<file path="src/rtl/cam_stream_gen_pkg.sv">
// Shared types and constants for the synthetic camera stream generator.
// States follow the frame: sync pulse, back porch, active lines, front porch.
package cam_stream_pkg;

    typedef enum logic [2:0] {
        ST_IDLE,
        ST_VSYNC,
        ST_VBACK,
        ST_ACTIVE,
        ST_VFRONT
    } camState_t;

    localparam logic [1:0] PAT_HRAMP = 2'd0;
    localparam logic [1:0] PAT_VRAMP = 2'd1;
    localparam logic [1:0] PAT_CHECK = 2'd2;
    localparam logic [1:0] PAT_SOLID = 2'd3;

    // Counter width for a count of maxCount states, never narrower than one bit.
    function automatic int widthFor(input int maxCount);
        return (maxCount > 1) ? $clog2(maxCount) : 1;
    endfunction

    function automatic int maxOf4(input int a, input int b, input int c, input int d);
        int m;
        m = a;
        if (b > m) m = b;
        if (c > m) m = c;
        if (d > m) m = d;
        return m;
    endfunction

endpackage

</file>
<file path="src/rtl/cam_stream_gen_if.sv">
// OV7670-style parallel camera bus: pixel clock, frame/line syncs and pixel byte.
// The generator drives it as master; a camera receiver consumes it as slave.
interface cam_stream_gen_if;
    logic       cam_pclk;
    logic       cam_vsync;
    logic       cam_href;
    logic [7:0] cam_data;

    modport master (output cam_pclk, output cam_vsync, output cam_href, output cam_data);
    modport slave  (input  cam_pclk, input  cam_vsync, input  cam_href, input  cam_data);
endinterface

</file>
<file path="src/rtl/cam_stream_gen_pattern.sv">
// Combinational test-pattern lookup: maps a pixel position and pattern code to a byte.
// Coordinates are zero-extended first so narrow counters still index bits 5 and 7:0.
module cam_pattern_gen
    import cam_stream_pkg::*;
#(
    parameter int XW = 10,
    parameter int YW = 9
) (
    input  logic [XW-1:0] x_i,
    input  logic [YW-1:0] y_i,
    input  logic [1:0]    pattern_i,
    input  logic [7:0]    fill_i,
    output logic [7:0]    pixel_o
);

    logic [31:0] xWide;
    logic [31:0] yWide;

    assign xWide = 32'(x_i);
    assign yWide = 32'(y_i);

    always_comb begin
        pixel_o = 8'h00;
        case (pattern_i)
            PAT_HRAMP: pixel_o = xWide[7:0];
            PAT_VRAMP: pixel_o = yWide[7:0];
            PAT_CHECK: pixel_o = (xWide[5] ^ yWide[5]) ? 8'hFF : 8'h00;
            PAT_SOLID: pixel_o = fill_i;
            default:   pixel_o = 8'h00;
        endcase
    end

endmodule

</file>
<file path="src/rtl/cam_stream_gen.sv">
// Synthetic camera transmitter: divides the system clock into a pixel clock and
// walks a full frame timing, updating every bus output on the pclk falling edge.
module cam_stream_gen
    import cam_stream_pkg::*;
#(
    parameter int IMG_WIDTH     = 640,
    parameter int IMG_HEIGHT    = 480,
    parameter int PCLK_DIV      = 4,
    parameter int H_BLANK       = 144,
    parameter int VSYNC_LINES   = 3,
    parameter int V_BACK_LINES  = 17,
    parameter int V_FRONT_LINES = 10
) (
    input  logic                   clk_100mhz,
    input  logic                   rst_n,
    input  logic                   enable_i,
    input  logic [1:0]             patternSel_i,
    input  logic [7:0]             fillLevel_i,
    cam_stream_gen_if.master       cam,
    output logic                   frameDone_o,
    output logic [15:0]            frameCount_o
);

    localparam int LINE_LEN = IMG_WIDTH + H_BLANK;
    localparam int DIV_W    = widthFor(PCLK_DIV);
    localparam int COL_W    = widthFor(LINE_LEN);
    localparam int LINE_W   = widthFor(maxOf4(VSYNC_LINES, V_BACK_LINES, IMG_HEIGHT, V_FRONT_LINES));

    camState_t          state_q, stateD;
    logic [DIV_W-1:0]   div_q, divD;
    logic [COL_W-1:0]   col_q, colD;
    logic [LINE_W-1:0]  line_q, lineD;
    logic [1:0]         patSel_q, patSelD;
    logic [7:0]         fill_q, fillD;
    logic               pclk_q, vsync_q, href_q, frameDone_q;
    logic [7:0]         data_q;
    logic [15:0]        frameCount_q;
    logic               tick, lastCol, frameEnd, hrefD;
    logic [7:0]         pixel;

    assign tick    = (div_q == DIV_W'(PCLK_DIV - 1));
    assign divD    = tick ? '0 : div_q + 1'b1;
    assign lastCol = (col_q == COL_W'(LINE_LEN - 1));

    // Position of the pixel that will be on the bus after the coming tick.
    always_comb begin
        stateD   = state_q;
        colD     = col_q;
        lineD    = line_q;
        patSelD  = patSel_q;
        fillD    = fill_q;
        frameEnd = 1'b0;
        if (state_q == ST_IDLE) begin
            if (enable_i) begin
                stateD  = ST_VSYNC;
                colD    = '0;
                lineD   = '0;
                patSelD = patternSel_i;
                fillD   = fillLevel_i;
            end
        end else begin
            colD = lastCol ? '0 : col_q + 1'b1;
            if (lastCol) begin
                lineD = line_q + 1'b1;
                case (state_q)
                    ST_VSYNC: if (line_q == LINE_W'(VSYNC_LINES - 1)) begin
                        stateD = ST_VBACK;
                        lineD  = '0;
                    end
                    ST_VBACK: if (line_q == LINE_W'(V_BACK_LINES - 1)) begin
                        stateD = ST_ACTIVE;
                        lineD  = '0;
                    end
                    ST_ACTIVE: if (line_q == LINE_W'(IMG_HEIGHT - 1)) begin
                        stateD = ST_VFRONT;
                        lineD  = '0;
                    end
                    ST_VFRONT: if (line_q == LINE_W'(V_FRONT_LINES - 1)) begin
                        frameEnd = 1'b1;
                        lineD    = '0;
                        stateD   = enable_i ? ST_VSYNC : ST_IDLE;
                        if (enable_i) begin
                            patSelD = patternSel_i;
                            fillD   = fillLevel_i;
                        end
                    end
                    default: lineD = '0;
                endcase
            end
        end
    end

    assign hrefD = (stateD == ST_ACTIVE) && (colD < COL_W'(IMG_WIDTH));

    cam_pattern_gen #(
        .XW (COL_W),
        .YW (LINE_W)
    ) uPattern (
        .x_i       (colD),
        .y_i       (lineD),
        .pattern_i (patSelD),
        .fill_i    (fillD),
        .pixel_o   (pixel)
    );

    always_ff @(posedge clk_100mhz or negedge rst_n) begin
        if (!rst_n) begin
            div_q        <= '0;
            pclk_q       <= 1'b0;
            state_q      <= ST_IDLE;
            col_q        <= '0;
            line_q       <= '0;
            patSel_q     <= PAT_HRAMP;
            fill_q       <= 8'h00;
            vsync_q      <= 1'b0;
            href_q       <= 1'b0;
            data_q       <= 8'h00;
            frameDone_q  <= 1'b0;
            frameCount_q <= 16'h0000;
        end else begin
            div_q       <= divD;
            pclk_q      <= (divD >= DIV_W'(PCLK_DIV / 2));
            frameDone_q <= 1'b0;
            if (tick) begin
                state_q     <= stateD;
                col_q       <= colD;
                line_q      <= lineD;
                patSel_q    <= patSelD;
                fill_q      <= fillD;
                vsync_q     <= (stateD == ST_VSYNC);
                href_q      <= hrefD;
                data_q      <= hrefD ? pixel : 8'h00;
                frameDone_q <= frameEnd;
                if (frameEnd) begin
                    frameCount_q <= frameCount_q + 1'b1;
                end
            end
        end
    end

    assign cam.cam_pclk  = pclk_q;
    assign cam.cam_vsync = vsync_q;
    assign cam.cam_href  = href_q;
    assign cam.cam_data  = data_q;
    assign frameDone_o   = frameDone_q;
    assign frameCount_o  = frameCount_q;

endmodule
</file>
<file path="src/flat_wrapper.sv">
// flat-port wrapper written by rule: the top's interface ports become plain ports
module cam_stream_gen_flat import cam_stream_pkg::*;
#(
    parameter int IMG_WIDTH     = 640,
    parameter int IMG_HEIGHT    = 480,
    parameter int PCLK_DIV      = 4,
    parameter int H_BLANK       = 144,
    parameter int VSYNC_LINES   = 3,
    parameter int V_BACK_LINES  = 17,
    parameter int V_FRONT_LINES = 10
)
  (clk_100mhz, rst_n, enable_i, patternSel_i, fillLevel_i, frameDone_o, frameCount_o, cam_cam_pclk, cam_cam_vsync, cam_cam_href, cam_cam_data);
  cam_stream_gen_if cam_i ();
  input  logic clk_100mhz;
  input  logic rst_n;
  input  logic enable_i;
  input  logic [1:0] patternSel_i;
  input  logic [7:0] fillLevel_i;
  output logic frameDone_o;
  output logic [15:0] frameCount_o;
  output wire logic [$bits(cam_i.cam_pclk)-1:0] cam_cam_pclk;
  output wire logic [$bits(cam_i.cam_vsync)-1:0] cam_cam_vsync;
  output wire logic [$bits(cam_i.cam_href)-1:0] cam_cam_href;
  output wire logic [$bits(cam_i.cam_data)-1:0] cam_cam_data;
  assign cam_cam_pclk = cam_i.cam_pclk;
  assign cam_cam_vsync = cam_i.cam_vsync;
  assign cam_cam_href = cam_i.cam_href;
  assign cam_cam_data = cam_i.cam_data;
  cam_stream_gen #(.IMG_WIDTH(IMG_WIDTH), .IMG_HEIGHT(IMG_HEIGHT), .PCLK_DIV(PCLK_DIV), .H_BLANK(H_BLANK), .VSYNC_LINES(VSYNC_LINES), .V_BACK_LINES(V_BACK_LINES), .V_FRONT_LINES(V_FRONT_LINES)) u_core (.clk_100mhz(clk_100mhz), .rst_n(rst_n), .enable_i(enable_i), .patternSel_i(patternSel_i), .fillLevel_i(fillLevel_i), .cam(cam_i), .frameDone_o(frameDone_o), .frameCount_o(frameCount_o));
endmodule
</file>
<file path="config.mk">
export PLATFORM = asap7
export DESIGN_NAME = cam_stream_gen_flat
export DESIGN_NICKNAME = d
export VERILOG_FILES = /design/src/rtl/cam_stream_gen_pkg.sv /design/src/rtl/cam_stream_gen_if.sv /design/src/rtl/cam_stream_gen_pattern.sv /design/src/rtl/cam_stream_gen.sv /design/src/flat_wrapper.sv
export SDC_FILE = /design/constraint.sdc
export NUM_CORES = 1
export LEC_CHECK = 0
export ABC_AREA = 1
export BUFFER_PORTS_ARGS = -buffer_cell BUFx4_ASAP7_75t_R
export CAP_MARGIN = 25
export CORE_ASPECT_RATIO = 1.5
export CORE_UTILIZATION = 40
export CORNER = BC
export DETAILED_ROUTE_END_ITERATION = 8
export HOLD_SLACK_MARGIN = 15.0
export PLACE_DENSITY = 0.7
export SLEW_MARGIN = 40
export SYNTH_ARGS = -nofsm -noshare
export SYNTH_HDL_FRONTEND = slang
export SYNTH_SLANG_ARGS = --single-unit
</file>
<file path="constraint.sdc">
# times in ps, capacitances in fF
create_clock -name clk_100mhz -period 330 [get_ports clk_100mhz]
set_input_delay 16.5 -clock clk_100mhz [delete_from_list [all_inputs] [get_ports clk_100mhz]]
set_output_delay 16.5 -clock clk_100mhz [all_outputs]
set_load 1 [all_outputs]
</file>
Yosys cells after proc, flatten, opt, wreduce, memory -nomap -nowiden --
Cells that the tools add are included.
Operators by class: reductions and logical operators 6, multiplexer cells 39, bitwise operators 1, order comparisons 2, add/subtract/negate cells 4, equal/unequal tests 16
Operator list (number):
- $mux W9 | 7
- $mux W8 | 7
- $pmux W9 S4 | 1
- $pmux W8 S4 | 1
- $mux W10 | 3
- $mux W3 | 7
- $add A16 B1 Y16 const B | 1
- $mux W2 | 6
- $pmux W3 S4 | 1
- $add A10 B1 Y10 const B | 1
- $eq A10 B10 Y1 const B | 1
- $lt A10 B10 Y1 const B | 1
- $add A9 B1 Y9 const B | 1
- $eq A3 B2 Y1 const B | 3
- $eq A9 B2 Y1 const B | 1
- $eq A9 B4 Y1 const B | 1
- $eq A9 B5 Y1 const B | 1
- $eq A9 B9 Y1 const B | 1
- $eq A2 B2 Y1 const B | 3
- $eq A3 B1 Y1 const B | 2
- $mux W1 | 6
- $eq A3 B3 Y1 const B | 1
- $logic_not A3 Y1 | 1
- $reduce_and A3 Y1 | 1
- 9 further kinds | 9
Word-level totals: output and inout port bits 28, input bits 13, register bits after elaboration 62

Longest topological paths before layout --
Gate-level depths: netlist of run 1.
depth after elaboration 9, gate-level depth with buffers 14, gate-level depth less buffers 14

By module --
A second synthesis of run 1 with hierarchy kept.
Unflattened totals: cell total of the unflattened synthesis 547, area total of the unflattened synthesis 68.774 µm²
By module, submodules not included:
- cam_stream_gen | cells each 482, times used 1, area an instance 61.630 µm², sequential area each 23.124 µm²
- cam_pattern_gen | cells each 65, times used 1, area an instance 7.144 µm², sequential area each 0.000 µm²

Least setup slack after synthesis of run 1 --
No wires, ideal clock.
path kind register -> register, from register u_core.col_q[0], to register u_core.data_q[0] (netlist: u_core.cam.cam_data[0]), data required time 314.6 ps, stages on the path, launching flop included 11, data arrival time 254.1 ps, clock period less this slack 269.5 ps, slack 60.5 ps, cells stage by stage DFFASRHQNx1 > NOR2x2 > NAND3x2 > NOR3x2 > AOI21x1 > OAI21x1 > NAND2x2 > NAND2x2 > NOR2x2 > NOR3x1 > OAI21x1
Between the ends: cells in the longest elaborated chain, start to end 7, elaborated cells on any way between the ends 24, classes of those cells 1 x add/sub; 1 x order compare; 5 x eq/ne; 14 x mux; 1 x bitwise; 2 x reduce/logical
RTL lines:
- start, declared | RTL line cam_stream_gen.sv:31 | logic [COL_W-1:0] col_q, colD;
- start signal, assigned | RTL line cam_stream_gen.sv:126 | col_q <= colD;
- parallel branches: the longest is 6 deep, another holds $add A10 B1 Y10
- $mux W8 * | RTL line cam_stream_gen.sv:132 | data_q <= hrefD ? pixel : 8'h00;
- end signal, assigned | RTL line cam_stream_gen.sv:132
- end, declared | RTL line cam_stream_gen.sv:36 | logic [7:0] data_q;
Mark *: on every way between the ends. The select of a mux whose other input is x is not followed. A chain may end at the register's enable or synchronous reset.

Worst setup path in the final report of run 1 --
from register u_core.col_q[0], to register u_core.data_q[6] (netlist: u_core.cam.cam_data[6])
The elaborated chain is that of the path after synthesis.

==> impl_metrics.tcl, run 1 <==
set metrics [dict create \
    vias_per_cell 6.17 \
    gp_congestion 0.603 \
    clock_latency_ps 46 \
    slew-limit-headroom_pct 55.3 \
    remaining_drc_errors 0 \
    hpwl_um 994 \
    ys_seq_area_share_pct 35.4 \
    startpoint_type "flip-flop" \
    dpl_cell_area_um2 74.6 \
    fin_setup_tns_ps 0 \
    synth_area_um2 65.2 \
    rsz0062_at_grt "no" \
    synthCells 495 \
    cp_data_required_time_ps 363 \
    power_density_mw_per_mm2 9210 \
    maxSlewViolCount 0 \
    die_w_um 12.4 \
    wl_um 1260 \
    overflow 0 \
    drive_gt1_share_pct 22.0 \
    yosysWarnings 1 \
    ant_nets 0 \
    seqCellArea_um2 23.1 \
    syn2layout_area_growth_pct 18.4 \
    dieHeight_um 17.6 \
    vias 4495 \
    die-area_um2 219 \
    synth_flop_cell "DFFASRHQNx1" \
    end_kind "flip-flop" \
    ios 41 \
    async_reset_ff_share_pct 100 \
    crit_path_max_incr_delay_ps 57 \
    status "finished, final reports clean" \
    cts_root_buf "BUFx4" \
    ctsLongestPathBuffers 2 \
    nNetsFinal 623 \
    nFillCells 826 \
    clock_sinks 61 \
    clock_skew_ps 3.17 \
    drtIter0Drc 81 \
    core_area_um2 160 \
    grtUsageTotal_pct 7.42 \
    cts_resized 0 \
    grt_max_degree 62 \
    max_freq_mhz 3310 \
    vdd_drop_max_mv 2.66 \
    hp-class "input port to flip-flop" \
    path_common_cell "NAND2x2" \
    cts_setup_buffers 0 \
    rows 57 \
    utilization_pct 48.4 \
    clk_pin_slew_worst_paths_ps 16 \
    htreeDepth 3 \
    worstPathMaxFanout 8 \
    grt_pass1_vias 4426 \
    ctsHoldBuffers 11 \
    path_class "flip-flop to flip-flop" \
    maxCapViolCount 0 \
    period_share_pct 91.5 \
    final-hold-violation-count 0 \
    cts_buffers 9 \
    ys_seq_elements 61 \
    yosysUniqueCellTypes 34 \
    wl_per_cell_um 1.73 \
    port_buffers 40 \
    finalCriticalPeriod_ps 302 \
    cp_slowest_cell "DFFASRHQNx1" \
    setup_viol 0 \
    first_pass_iters 2 \
    p_leak_uw 0.0410 \
    antennaDiodeCount 0 \
    synth_area_per_cell_um2 0.132 \
    worstPathArrival_ps 335 \
    grt_pass1_wl_um 2070 \
    multi_input_area_um2 37.2 \
    cts_tree "done" \
    tightest_slew_ps 143 \
    design_area_um2 77.2 \
    start_util_pct 40.9 \
    worstPathCellList "NOR2x2 -> NAND3x2 -> NOR2x1 -> NAND2x2 -> OAI21x1 -> NAND3x1 -> NAND2x2 -> NAND2x2 -> INVx1 -> NAND2x1 -> NAND2x1 -> OAI21x1" \
]
-- layout by cell type, fill, tap and decap left out, types with 3 or more instances in the layout --
master       netlist  final
DFFASRHQNx1       61     61
OAI21x1           36     36
NAND2x1           59     59
AO32x1             9      9
NAND3x1           24     24
NAND2x2            9      9
AO21x1            35     35
NOR2x1            57     57
AND3x1            17     17
NOR2x2             4      4
INVx1             78     78
OA21x2             9      9
TIEHIx1            1     61
BUFx3              1      8
NOR3x1             9      9
AOI21x1           23     23
AND2x2            13     13
AOI22x1            4      4
BUFx4              1     49
AO22x1             3      3
XOR2x2            19     19
BUFx2              8     11
-- stage by stage --
step                      cells  hold WS (ps)  total power [uW]  setup slack [ps]
final                       728          17.1               711              28.0
after global routing        728          15.4               736              17.1
after CTS                   728          15.2               714              30.6
after detailed placement    702          37.4               481              32.5
after global placement      702          36.7               478              38.2
after floorplan             555        -0.403               450              60.5
-- area by class of cell --
cell class | instances | share of cell area [%]
multi-input combinational | 338 | 48.2
sequential | 61 | 29.9
timing repair buffer | 58 | 7.14
inverter | 81 | 4.66
tap | 114 | 4.30
tie | 61 | 3.45
clock buffer | 13 | 2.11
clock inverter | 2 | 0.227
-- path summary, 6_finish.rpt --
path	from	to	slack, ps	cells after the start
worst max-delay path	u_core.col_q[0]$_DFFE_PN0P_	u_core.cam.cam_data[6]$_DFFE_PN0P_	28	12
worst min-delay path	fillLevel_i[4]	u_core.fill_q[4]$_DFFE_PN0P_	17	5
worst max register to register	u_core.col_q[0]$_DFFE_PN0P_	u_core.cam.cam_data[6]$_DFFE_PN0P_	28	12
worst min register to register	u_core.div_q[0]$_DFF_PN0_	u_core.div_q[0]$_DFF_PN0_	36	0
max in group asynchronous	rst_n	u_core.state_q[0]$_DFFE_PN0P_	278	3
min in group asynchronous	rst_n	u_core.frameCount_o[5]$_DFFE_PN0P_	20	3
-- routing by layer --
layer  share of wire (%)  GRT usage, %  up-vias  wire [um]
M7                     0             0        -          0
M5                   1.7          1.69        0         22
M4                   7.1          2.04       32         90
M6                     0             0        0          0
M3                    58          17.5      206        728
M2                    33          14.4     2494        419
M1                     -             -     1763          -
-- cells in the mapped netlist, types with 2 or more instances --
library cell / count / area, um^2
OR2x2: 2 / 0.175
NOR3x1: 9 / 1.44
OA21x2: 9 / 0.919
AND2x2: 13 / 1.14
AND3x1: 17 / 1.49
BUFx4f: 2 / 0.233
OAI21x1: 36 / 4.20
NAND2x2: 9 / 1.31
AO22x1: 3 / 0.394
AO21x1: 35 / 3.06
XOR2x2: 19 / 3.05
NAND3x1: 24 / 3.85
INVx2: 2 / 0.117
NOR2x1: 57 / 4.99
AOI21x1: 23 / 2.68
DFFASRHQNx1: 61 / 23.1
BUFx2: 8 / 0.583
NAND2x1: 59 / 5.16
NOR2x2: 4 / 0.583
INVx1: 78 / 3.41
AO32x1: 9 / 1.05
AOI22x1: 4 / 0.583
-- cell families (layout without fill, tap and decap cells) --
| group | Yosys count | in the layout | share of synthesized area, % |
|---|---|---|---|
| AO/OA/AOI/OAI | 119 | 119 | 19.8 |
| XOR/XNOR | 19 | 19 | 4.67 |
| buffers and inverters | 95 | 154 | 7.47 |
| flip-flops | 61 | 61 | 35.4 |
| other | 1 | 61 | 0.0671 |
| AND/OR/NAND/NOR | 200 | 200 | 32.6 |
-- registers in the layout, indices dropped and copies added (netlist names) --
name and flops:
u_core.frameCount_o 16, u_core.col_q 10, u_core.line_q 9, u_core.cam.cam_data 8, u_core.fill_q 8, u_core.state_q 3, u_core.div_q 2, u_core.patSel_q 2
u_core.cam.cam_href 1, u_core.cam.cam_vsync 1, u_core.frameDone_o 1
-- where the power goes --
part / switching [uW] / internal, uW / total [uW]
sequential: 22.7 / 210 / 232
clock: 104 / 127 / 231
combinational: 152 / 95.7 / 248
total: 279 / 432 / 711
-- worst max-delay path: cells and delay by family, from the launching register on --
kind / cells / cell delay (ps)
simple gates: 9 / 169
flops: 1 / 57
compound gates: 2 / 42
buf+inv: 1 / 13
Note: power is estimated with default switching activity, not from simulation.
==> run 2: changes to the inputs <==
- GPL_TIMING_DRIVEN: not set -> 0
- SYNTH_HIERARCHICAL: not set -> 1
- SYNTH_MINIMUM_KEEP_SIZE: not set -> 0
- clock period: 330 -> 390 ps (I/O delays scaled with it)
==> impl_metrics.tcl, run 2 <==
set metrics [dict create \
    rows 59 \
    comb_power_share_pct 6.0 \
    dieHeight_um 18.1 \
    wl_m2_um 446 \
    ys_seq_area_share_pct 33.6 \
    clock_skew_ps 2.96 \
    overflow 0 \
    clock_sinks 61 \
    multi_input_area_um2 38.4 \
    start_util_pct 40.6 \
    grt_pass1_vias 4765 \
    end_kind "flip-flop" \
    antennaDiodeCount 0 \
    seqCellArea_um2 23.1 \
    synth_top_area_cell "DFFASRHQNx1" \
    vdd_drop_max_mv 1.58 \
    hp-class "input port to flip-flop" \
    core_area_um2 169 \
    cp_slowest_cell "DFFASRHQNx1" \
    cts_resized 0 \
    cts_root_buf "BUFx4" \
    cts_buffers 9 \
    dpl_cell_area_um2 78.9 \
    critPathTopFamily "simple AND/OR/NAND/NOR gates" \
    p_leak_uw 0.0493 \
    worstPathCellList "INVx1 -> NOR3x1 -> NAND3x1 -> NOR2x1 -> OAI21x1 -> BUFx2 -> NAND2x1 -> OAI21x1 -> INVx1 -> BUFx12f -> INVx5 -> NAND2x2 -> AOI21x1 -> NOR2x1 -> NAND2x1 -> INVx1 -> OAI21x1" \
    drtIter0Drc 49 \
    max_freq_mhz 2820 \
    whs_ps 18.0 \
    yosysUniqueCellTypes 32 \
    wl_per_cell_um 1.68 \
    clock_latency_ps 46 \
    design_area_um2 82.5 \
    synth_area_um2 68.8 \
    worstPathMaxFanout 10 \
    hpwl_um 1050 \
    yosysWarnings 34 \
    htreeDepth 3 \
    remaining_drc_errors 0 \
    ctsHoldBuffers 25 \
    layout_common_cells "INVx1 (95), NOR2x1 (75), NAND2x1 (65)" \
    async_reset_ff_share_pct 100 \
    synthCells 547 \
    layout.cells.non_filler 806 \
    grt_max_degree 54 \
    synth_area_per_cell_um2 0.126 \
    maxCapViolCount 0 \
    tightest_slew_ps 178 \
    die_w_um 12.7 \
    dr_wl_m3_um 792 \
    period_share_pct 90.8 \
    startpoint_type "flip-flop" \
    p_sw_uw 106 \
    drive_gt1_share_pct 24.1 \
    worstPathArrival_ps 386 \
    first_pass_iters 4 \
    power.internal_uw 256 \
    syn2layout_area_growth_pct 19.9 \
    yosys-top-cells-area "DFFASRHQNx1 (34%), NOR2x1 (9.5%), NAND2x1 (8.3%)" \
    synth_flop_cell "DFFASRHQNx1" \
    synth_common_cells "INVx1 (95), NOR2x1 (75), NAND2x1 (65)" \
    power_density_mw_per_mm2 4380 \
    cts_setup_buffers 0 \
    wl_m4_um 70 \
    total_power_uw 362 \
    path_class "flip-flop to flip-flop" \
    rsz0062_at_grt "no" \
    ys_seq_elements 61 \
    crit_path_max_incr_delay_ps 55 \
    fin_setup_tns_ps 0 \
    layout_commonest_cell "INVx1" \
    vias 4781 \
    synth.top_cell.area_share_pct 33.6 \
    clkPwrFrac_pct 52.2 \
    cp_data_required_time_ps 422 \
    ant_nets 0 \
    place_inst 765 \
    ctsLongestPathBuffers 2 \
    ios 41 \
    synth.most_common_cell "INVx1" \
    vias_per_cell 5.93 \
    port_buffers 40 \
    nNetsFinal 696 \
    cts_tree "done" \
    setup_viol 0 \
    status "finished, final reports clean" \
    sw_frac_of_total_pct 29.3 \
    grtUsageTotal_pct 7.50 \
    nFillCells 890 \
    slew-limit-headroom_pct 44.3 \
    largest_reg_flops 16 \
    finalCriticalPeriod_ps 354 \
    worstPathBufferInverterCount 6 \
    clk_pin_slew_worst_paths_ps 16 \
    maxSlewViolCount 0 \
    die-area_um2 229 \
    grt_pass1_wl_um 2230 \
    final-hold-violation-count 0 \
    gp_congestion 0.556 \
    seq_power_share_pct 41.9 \
    wl_um 1360 \
]
## run 2: kinds of logic after synthesis
| family | share of synthesized area (%) |
|---|---|
| other | 0.0636 |
| XOR/XNOR | 3.73 |
| AND/OR/NAND/NOR | 35.0 |
| buffers and inverters | 10.5 |
| flip-flops | 33.6 |
| AO/OA/AOI/OAI | 17.1 |
## run 2: power by group through the flow
stage | Sequential [uW] | Clock, uW | Combinational (uW)
after floorplan | 156 | 0 | 5.90
after global placement | 156 | 0 | 15.8
after detailed placement | 156 | 0 | 15.9
after CTS | 151 | 189 | 21.4
after global routing | 151 | 197 | 22.9
final | 151 | 189 | 21.5
## run 2: worst reg2reg max path, delay by kind of cell, from the launching register on
family	cells	stage delay, ps
buffers and inverters	6	109
AOI/OAI and AO/OA	4	54
DFF	1	55
and+or+nand+nor	7	122
## run 2: final timing paths
kind / to / slack (ps) / startpoint / depth (start not counted)
hold / removal: u_core/patSel_q[1]$_DFFE_PN0P_ / 18 / patternSel_i[1] / 5
setup / recovery: u_core/cam.cam_data[3]$_DFFE_PN0P_ / 36 / u_core/line_q[5]$_DFFE_PN0P_ / 17
setup reg to reg: u_core/cam.cam_data[3]$_DFFE_PN0P_ / 36 / u_core/line_q[5]$_DFFE_PN0P_ / 17
max in group asynchronous: u_core/cam.cam_data[1]$_DFFE_PN0P_ / 295 / rst_n / 5
min in group asynchronous: u_core/cam.cam_data[5]$_DFFE_PN0P_ / 26 / rst_n / 5
hold reg to reg: u_core/frameCount_o[13]$_DFFE_PN0P_ / 39 / u_core/frameCount_o[13]$_DFFE_PN0P_ / 1
## run 2: per-layer routing
| layer | track usage (%) | share of wire, % |
|---|---|---|
| M5 | 2.55 | 3.3 |
| M7 | 0 | 0 |
| M6 | 0 | 0 |
| M2 | 13.9 | 33 |
| M4 | 1.50 | 5.2 |
| M3 | 18.0 | 58 |
## run 2: cell type report
type                            count  share of cell area [%]
Tap cell                          118                    4.17
Timing Repair Buffer               65                    7.16
Multi-Input combinational cell    357                    46.5
Sequential cell                    61                    28.0
Tie cell                           61                    3.23
Clock inverter                      3                   0.265
Clock buffer                       13                    1.84
Buffer                             24                    2.93
Inverter                          104                    5.82
## run 2: stage by stage
step           util, %  setup slack (ps)
2_1_floorplan        -              70.3
3_3_place_gp      46.6              42.8
3_5_place_dp      46.6              41.3
4_1_cts           48.7              37.6
5_1_grt           48.7              18.1
6_report          48.7              35.9
